--- config.mk ---
export PLATFORM = ihp-sg13g2
export DESIGN_NAME = operand_collector
export DESIGN_NICKNAME = d
export VERILOG_FILES = /design/src/rtl/operand_collector_pkg.sv /design/src/rtl/operand_collector.sv
export SDC_FILE = /design/constraint.sdc
export NUM_CORES = 1
export LEC_CHECK = 0
export ABC_CLOCK_PERIOD_IN_PS = 1800
export BUFFER_PORTS_ARGS = -buffer_cell sg13g2_buf_4
export CORE_MARGIN = 25
export CORE_UTILIZATION = 57
export DETAILED_ROUTE_END_ITERATION = 6
export GPL_TIMING_DRIVEN = 0
export PLACE_DENSITY = 0.87
export SKIP_LAST_GASP = 1
export SYNTH_ARGS = -nofsm -noshare
export SYNTH_HDL_FRONTEND = slang
export SYNTH_SLANG_ARGS = --single-unit
--- constraint.sdc ---
create_clock -name clk -period 1.8 [get_ports clk]
set_input_delay 0.36 -clock clk [delete_from_list [all_inputs] [get_ports clk]]
set_output_delay 0.36 -clock clk [all_outputs]
set_load 0.1 [all_outputs]
--- src/rtl/operand_collector_pkg.sv ---
// Shared fixed-point constants and collector FSM encoding for the neuron adder datapath.
// The summing stage imports the same constants so both ends agree on the operand format.
package operand_collector_pkg;

  localparam int N_BITS    = 32;
  localparam int INT_BITS  = 12;
  localparam int FRAC_BITS = 20;
  localparam int M_SLOTS   = 8;

  localparam logic [0:0] ST_COLLECT = 1'b0;
  localparam logic [0:0] ST_FULL    = 1'b1;

endpackage

--- src/rtl/operand_collector.sv ---
// Collects up to m fixed-point products into one packed vector and hands it to the
// combinational summing stage over a valid/ready handshake; supports early termination.
module operand_collector
  import operand_collector_pkg::*;
#(
  parameter int m        = M_SLOTS,
  parameter int n        = N_BITS,
  parameter int intbits  = INT_BITS,
  parameter int fracbits = FRAC_BITS
) (
  input  logic                     clk,
  input  logic                     rst_n,
  input  logic                     flush,
  input  logic                     in_valid,
  output logic                     in_ready,
  input  logic [n-1:0]             in_data,
  input  logic                     in_last,
  output logic                     out_valid,
  input  logic                     out_ready,
  output logic [n*m-1:0]           operand,
  output logic [$clog2(m+1)-1:0]   elem_cnt
);

  localparam int CNT_W = $clog2(m+1);

  logic [0:0]       state_r;
  logic [0:0]       state_nxt_s;
  logic [n*m-1:0]   operand_r;
  logic [n*m-1:0]   operand_nxt_s;
  logic [CNT_W-1:0] elem_cnt_r;
  logic [CNT_W-1:0] cnt_nxt_s;
  logic             in_ready_s;
  logic             accept_s;
  logic             close_s;
  logic [m-1:0]     slot_we_s;

  // rst_n gates ready so the producer sees a stall for the whole time reset is held
  assign in_ready_s = rst_n && (state_r == ST_COLLECT) && !flush;
  assign accept_s   = in_valid && in_ready_s;
  assign close_s    = accept_s && ((elem_cnt_r == CNT_W'(m - 1)) || in_last);

  assign in_ready  = in_ready_s;
  assign out_valid = (state_r == ST_FULL);
  assign operand   = operand_r;
  assign elem_cnt  = elem_cnt_r;

  // Decoded per-slot write enable: the next free slot is the one indexed by elem_cnt
  always_comb begin
    slot_we_s = '0;
    for (int k = 0; k < m; k++) begin
      if (accept_s && (elem_cnt_r == CNT_W'(k))) begin
        slot_we_s[k] = 1'b1;
      end else begin
        slot_we_s[k] = 1'b0;
      end
    end
  end

  // Next-state logic: flush outranks both accept and the output handshake
  always_comb begin
    state_nxt_s   = state_r;
    operand_nxt_s = operand_r;
    cnt_nxt_s     = elem_cnt_r;
    if (flush) begin
      state_nxt_s   = ST_COLLECT;
      operand_nxt_s = '0;
      cnt_nxt_s     = '0;
    end else begin
      case (state_r)
        ST_COLLECT: begin
          if (accept_s) begin
            for (int k = 0; k < m; k++) begin
              if (slot_we_s[k]) begin
                operand_nxt_s[n*k +: n] = in_data;
              end else begin
                operand_nxt_s[n*k +: n] = operand_r[n*k +: n];
              end
            end
            cnt_nxt_s = elem_cnt_r + CNT_W'(1);
            if (close_s) begin
              state_nxt_s = ST_FULL;
            end else begin
              state_nxt_s = ST_COLLECT;
            end
          end else begin
            state_nxt_s = ST_COLLECT;
          end
        end
        ST_FULL: begin
          if (out_ready) begin
            state_nxt_s   = ST_COLLECT;
            operand_nxt_s = '0;
            cnt_nxt_s     = '0;
          end else begin
            state_nxt_s = ST_FULL;
          end
        end
        default: begin
          state_nxt_s   = ST_COLLECT;
          operand_nxt_s = '0;
          cnt_nxt_s     = '0;
        end
      endcase
    end
  end

  // State, vector and count registers; reset discards any partial vector
  always_ff @(posedge clk or negedge rst_n) begin
    if (!rst_n) begin
      state_r    <= ST_COLLECT;
      operand_r  <= '0;
      elem_cnt_r <= '0;
    end else begin
      state_r    <= state_nxt_s;
      operand_r  <= operand_nxt_s;
      elem_cnt_r <= cnt_nxt_s;
    end
  end

endmodule

### Word-level counts from Yosys, hierarchy flattened

Index checks and enable logic that the tools add are counted.

| cells by class | value |
|---|---|
| $add $sub $neg | 1 |
| equality and inequality tests | 17 |
| multiplexer cells | 29 |
| bitwise gates (word level) | 1 |
| reduce and logical (&&, ||, !) cells | 24 |

Operators with widths:

| cell | number |
|---|---|
| $mux 256 | 3 |
| $pmux 256 s2 | 1 |
| $mux 32 | 8 |
| $ne 3x3->1 const B | 10 |
| $reduce_and 3->1 | 8 |
| $eq 4x3->1 const B | 4 |
| $logic_and 1x1->1 | 12 |
| $mux 1 | 12 |
| $mux 4 | 3 |
| $eq 4x2->1 const B | 2 |
| $pmux 4 s2 | 1 |
| $add 4x1->4 const B | 1 |
| $eq 4x1->1 const B | 1 |
| $logic_not 4->1 | 1 |
| $pmux 1 s2 | 1 |
| $reduce_and 2->1 | 1 |
| $logic_not 1->1 | 1 |
| $logic_or 1x1->1 | 1 |
| $not 1->1 | 1 |

| storage, ports and cells | value |
|---|---|
| flip-flop bits (word level) | 261 |
| input port bits | 38 |
| output and inout port bits | 262 |
| logic and storage cells | 82 |

### Longest topological paths before layout

Gate-level depths: netlist of run 1.

| depth | value |
|---|---|
| depth after elaboration | 10 |
| mapped depth | 8 |
| gate-level depth less buffers | 4 |

### Worst setup path before layout of run 1

Ideal clock, no wire load.

| path | value |
|---|---|
| path type | register to output |
| from | reg state_r (netlist: out_valid) |
| to | out in_ready |
| arrival time | 1.167 ns |
| data required time | 1.440 ns |
| slack | 0.273 ns |
| stages on the path, launching flop included | 5 |
| path through | dfrbpq_1 -> nor2_1 -> buf_4 -> buf_4 -> and2_1 |

| between the ends | value |
|---|---|
| longest elaborated chain between the ends | 3 |

Ends and longest elaborated chain:

| element | line | RTL |
|---|---|---|
| start: declaration | operand_collector.sv:26 | `logic [0:0] state_r;` |
| start signal: assignment | operand_collector.sv:114 | `state_r <= state_nxt_s;` |
| $not 1->1 | n/a |  |
| $logic_and 1x1->1 (2 in a row) | operand_collector.sv:38 | `assign in_ready_s = rst_n && (state_r == ST_COLLECT) && !flush;` |
| end: declaration | operand_collector.sv:15 | `output logic in_ready,` |

Every way passes these cells.

### Worst setup path in the final report of run 1

| path | value |
|---|---|
| from | in rst_n |
| to | reg operand_r[209] (netlist: operand[209]) |

| between the ends | value |
|---|---|
| longest elaborated chain between the ends | 7 |
| elaborated cells between the ends (all ways) | 8 |
| those cells by class | eq/ne: 2; mux: 1; reduce/logical: 5 |

Ends and longest elaborated chain:

| element | line | RTL |
|---|---|---|
| start: declaration | operand_collector.sv:12 | `input logic rst_n,` |
| $logic_and 1x1->1 * (2 in a row) | operand_collector.sv:38 |  |
| $logic_and 1x1->1 * | operand_collector.sv:39 | `assign accept_s = in_valid && in_ready_s;` |
| $logic_and 1x1->1 | operand_collector.sv:51 | `if (accept_s && (elem_cnt_r == CNT_W'(k))) begin` |
| $mux 1 | operand_collector.sv:51 |  |
| $ne 3x3->1 (no source line) | n/a |  |
| $reduce_and 3->1 (no source line) * | n/a |  |
| end signal: assignment | operand_collector.sv:115 | `operand_r <= operand_nxt_s;` |
| end: declaration | operand_collector.sv:28 | `logic [n*m-1:0] operand_r;` |

Every way passes the cells marked *; elsewhere a longest branch is shown, timed or not.
A chain may end at the register's enable or synchronous reset.

==> flow_summary.toml, run 1 <==
[timing]
fmax_mhz = 596
hold_viol_final = 0
min_period_ns = 1.68
drv_fanout = 0
rsz0062_at_grt = "no"
worst_clock_skew_ns = 0.00647
fin_crit_sh = 0.932
relSlewSlack = 0.856
slew_viol_final = 0
tns_ns = 0
setup_viol = 0
hold_slack_ns = 0.219
worst_pin_slew_ns = 0.361

[floorplan]
die_area_um2 = 55400
start_util = 0.584
die_height_um = 235
core-area_um2 = 33500
io_pins = 300
taps = 0
row_count = 48
die_w_um = 235

[synth]
synthCells = 975
yosys_register_bits = 261
syn_area_per_cell_um2 = 20.1
yosys_warnings = 1
syn_area_um2 = 19600
synth_flop_cell = "dfrbpq_1"
syn-num-nets = 1013
ys_seq_area_frac = 0.653
ys_types = 24

[global_routing]
grt_max_degree = 9
grt_usage = 0.139
grt_pass1_vias = 10100
grt_first_pass_wirelength_um = 84400
grt-ovfl-total = 0
antenna_found_initial = 0

[worst_setup_path]
r2r_slack_ns = 0.17
crit_path_max_incr_delay_ns = 0.19
crit_required_ns = 1.95
cp_cell_sequence = "buf_4 > buf_2 > buf_2 > nand3b_1 > buf_1 > nand2_2 > nand3_1 > buf_2 > buf_4 > buf_1 > o21ai_1"
r2r-start = "elem_cnt[2]"
startpoint_type = "input port"
critPathBufInv = 7
slowest_stage = "buf_1"
cp_top_family = "buffers and inverters"
worstRegToRegCells = 9
path_max_fanout = 8
reg2reg_to = "operand[209]"
crit_path_end_kind = "register"
path_class = "input port to register"
cp_common_cell = "buf_2"
cp.arrival_ns = 1.82

[cts]
clockBufferDepth = 3
cts_max_level = 3
clk_latency_ns = 0.31
cts_sinks = 261
cts_buffers = 42
cts_tree = "done"
root_buffer = "buf_8"
path_clk_slew_ns = 0.03

[hold_path]
holdPathEnd = "operand[244]"
hp-class = "input port to register"
worstHoldStart = "in_data[20]"
hold_depth = 3

[cells_and_area]
stdcell_area_um2 = 26900
syn_to_final_growth_pct = 37.3
drive_above_1_share = 0.317
utilization = 0.802
seq_area_um2 = 12800
nets = 1477
fillers = 1212
diodes = 0
final_common_cell = "o21ai_1"
final_cell_mix = "454 x o21ai_1, 337 x buf_4, 261 x dfrbpq_1, 113 x buf_1, 65 x nand2_1"
multiInputGateArea_um2 = 5330

[route]
wl_um = 59200
ant_nets = 0
drt-wirelength-per-cell_um = 41.0
vias_per_cell = 6.89
drc_errors = 0
first_pass_iters = 5
metal3WireLength_um = 26100
drt-metal2-wl_um = 29000
vias = 9950
drt_iter0_drc = 809
dr_wl_metal4_um = 4050

[status]
outcome = "finished, final reports clean"

[flow_run]
max_cap_viol_count = 0

[power_and_ir_drop]
power_density_nw_per_um2 = 617
vdd_drop_max_mv = 7.54
p_leak_uw = 0.696

[placement]
place_congestion = 0.581
port_buffers = 299
dpl.hpwl_um = 46900
place_area_um2 = 24800
worst max path at each step:
stage               slack, ns      endpoint  cells after the start       from
floorplan                0.27      in_ready                      4  out_valid
global placement        -1.23  operand[231]                      7      rst_n
detailed placement      -0.75  operand[218]                     13      rst_n
CTS                      0.03      in_ready                      7  out_valid
global route             0.04  operand[209]                     11      rst_n
finish                   0.12  operand[209]                     11      rst_n
worst min-delay path: stages:
cell     delay (ns)
buf_4          0.06
nand2_1        0.03
o21ai_1        0.03
sequential cells by signal (all words and copies together) (netlist names):
signal,count
operand,256
elem_cnt,4
out_valid,1
final cells by class:
| class | count | share of cell area |
|---|---|---|
| clock buffers | 50 | 0.0762 |
| multi-input cells | 593 | 0.198 |
| plain buffers | 89 | 0.0483 |
| flip-flops and latches | 261 | 0.475 |
| inverters | 32 | 0.00648 |
| repair buffers | 420 | 0.195 |
where the power goes:
part | internal, µW | switching [µW]
registers | 8320 | 139
logic | 716 | 2010
clock network | 3620 | 1780
layer usage:
| layer | vias to the layer above | GRT usage | share of wire |
|---|---|---|---|
| Metal4 | 2 | 0.0126 | 0.068 |
| Metal3 | 511 | 0.216 | 0.44 |
| Metal2 | 4896 | 0.340 | 0.49 |
| Metal5 | - | 0 | 0.000034 |
| Metal1 | 4541 | - | - |
metrics by stage:
step,setup slack [ns],cells,total power (µW)
6_report,0.123,1445,16600
5_1_grt,0.0403,1445,16900
4_1_cts,0.0305,1445,16600
3_5_place_dp,-0.755,1394,11200
3_3_place_gp,-1.23,1274,11100
2_1_floorplan,0.273,975,10200
cells by family after synthesis:
group / Yosys count / share of synthesized area
AOI/OAI and AO/OA: 465 / 0.217
buffers and inverters: 121 / 0.0752
DFF: 261 / 0.653
muxes: 1 / 0.000926
and+or+nand+nor: 127 / 0.0537
cell usage after synthesis, types with 2 or more instances:
master / count / share of area
a21oi_2: 7 / 0.0052
a21oi_1: 3 / 0.0014
dfrbpq_1: 261 / 0.65
buf_4: 37 / 0.027
buf_8: 20 / 0.024
nor2b_2: 2 / 0.0013
nand3_1: 7 / 0.0032
and2_1: 6 / 0.0028
nor2_1: 5 / 0.0019
inv_1: 32 / 0.0089
buf_2: 32 / 0.015
nand2b_1: 34 / 0.016
o21ai_1: 454 / 0.21
nand2_1: 65 / 0.024
timing repair:
item,CTS,global route
setup buffers,2,0
resized for setup,9,3
setup endpoints to repair,204,1
pin swaps,1,0
hold buffers,0,0
Power figures use the tool's default switching activity.
==> run 2, diff against run 1 <==
==> constraint.sdc (replaced) <==
create_clock -name clk -period 1.8 [get_ports clk]
set_input_delay 0.36 -clock clk [delete_from_list [all_inputs] [get_ports clk]]
set_output_delay 0.36 -clock clk [all_outputs]
set_load 0.02 [all_outputs]
==> flow_summary.toml, run 2 (synthesis gave the netlist of run 1 again) <==
[global_routing]
grt_max_degree = 9
grt_first_pass_wirelength_um = 84400
grt-ovfl-total = 0
antenna_found_initial = 0
grt_usage = 0.139
grt_pass1_vias = 10000

[cts]
clk_latency_ns = 0.31
cts_tree = "done"
path_clk_slew_ns = 0.03
clockBufferDepth = 3
cts_sinks = 261
cts_buffers = 42
root_buffer = "buf_8"
cts_max_level = 3

[timing]
rsz0062_at_grt = "no"
min_period_ns = 1.68
worst_pin_slew_ns = 0.356
drv_fanout = 0
tns_ns = 0
hold_slack_ns = 0.220
fmax_mhz = 594
setup_viol = 0
slew_viol_final = 0
relSlewSlack = 0.858
worst_clock_skew_ns = 0.00572
hold_viol_final = 0
fin_ws_ns = 0.116
fin_crit_sh = 0.936

[worst_setup_path]
startpoint_type = "input port"
path_max_fanout = 8
cp.arrival_ns = 1.83
path_class = "input port to register"
r2r_slack_ns = 0.19
r2r-start = "elem_cnt[2]"
reg2reg_to = "operand[209]"
crit_path_end_kind = "register"
crit_required_ns = 1.95
worstRegToRegCells = 9

[hold_path]
hold_depth = 3
worstHoldStart = "in_data[20]"
holdPathEnd = "operand[244]"
hp-class = "input port to register"

[floorplan]
start_util = 0.584
row_count = 48
taps = 0
core-area_um2 = 33500
die_area_um2 = 55400
io_pins = 300
die_w_um = 235
die_height_um = 235

[route]
vias_per_cell = 6.85
wl_um = 59200
drt-metal2-wl_um = 28900
drt-wirelength-per-cell_um = 40.9
drt_iter0_drc = 835
drc_errors = 0
metal3WireLength_um = 26200
dr_wl_metal4_um = 4020
first_pass_iters = 4
vias = 9899
ant_nets = 0

[placement]
post-place-ws_ns = -0.755
place_congestion = 0.581
port_buffers = 299
dpl.cell_count = 1394
dpl.hpwl_um = 46900

[cells_and_area]
drive_above_1_share = 0.316
nets = 1477
final_cell_mix = "454 x o21ai_1, 338 x buf_4, 261 x dfrbpq_1, 113 x buf_1, 65 x nand2_1"
layoutNonFillerInstCount = 1445
utilization = 0.802
syn_to_final_growth_pct = 37.2
final_common_cell = "o21ai_1"
largest_reg_flops = 256
diodes = 0

[power_and_ir_drop]
p_leak_uw = 0.696
vdd_drop_max_mv = 7.43
power_density_nw_per_um2 = 580

[flow_run]
max_cap_viol_count = 0

[status]
outcome = "finished, final reports clean"
[run 2: cell count changes in the layout (fill, tap and decap cells not counted)]
cell    previous run  this run
buf_4            337       338
buf_8             31        30
nor2_1             4         5
nor2_2             2         1
[run 2: report_power, final]
group	internal, µW	switching, µW	total, µW
Combinational	693	1050	1740
Clock	3620	1780	5410
Sequential	8320	139	8460
[run 2: how the worst max path moves through the flow]
stage,startpoint,end,slack (ns),cells past startpoint
finish,rst_n,operand[209],0.12,11
global route,out_valid,in_ready,0.02,7
global placement,rst_n,operand[231],-1.23,7
CTS,out_valid,in_ready,0.04,7
detailed placement,rst_n,operand[218],-0.75,13
floorplan,flush,in_ready,0.62,4
[run 2: repair_timing]
item | 4_1_cts | 5_1_grt
pin swaps | 1 | 0
resized for setup | 8 | 2
setup buffers | 2 | 0
hold buffers | 0 | 0
endpoints found under the setup margin | 204 | 1
[run 2: area by class of cell]
class,instances,area (µm²)
plain buffers,89,1300
multi-input cells,593,5330
repair buffers,420,5240
fillers,1214,6650
clock buffers,50,2050
inverters,32,174
flip-flops and latches,261,12800
[run 2: critical path, cell delays in order]
cell,delay (ns)
buf_4,0.10
buf_2,0.13
buf_2,0.17
nand3b_1,0.13
buf_1,0.11
nand2_2,0.09
nand3_1,0.11
buf_2,0.15
buf_4,0.10
buf_1,0.19
o21ai_1,0.18
[run 2: per-stage QoR]
stage / area [µm²] / power [µW]
6_report: 26900 / 15600
5_1_grt: 26900 / 15900
4_1_cts: 26900 / 15600
3_5_place_dp: 24800 / 10200
3_3_place_gp: 23900 / 10100
2_1_floorplan: 19600 / 9270
[run 2: layer usage]
layer | global-route usage | vias up | part of all wire
Metal4 | 0.0126 | 6 | 0.068
Metal2 | 0.341 | 4853 | 0.49
Metal3 | 0.215 | 499 | 0.44
Metal1 | - | 4541 | -
Metal5 | 0 | - | 0.00046
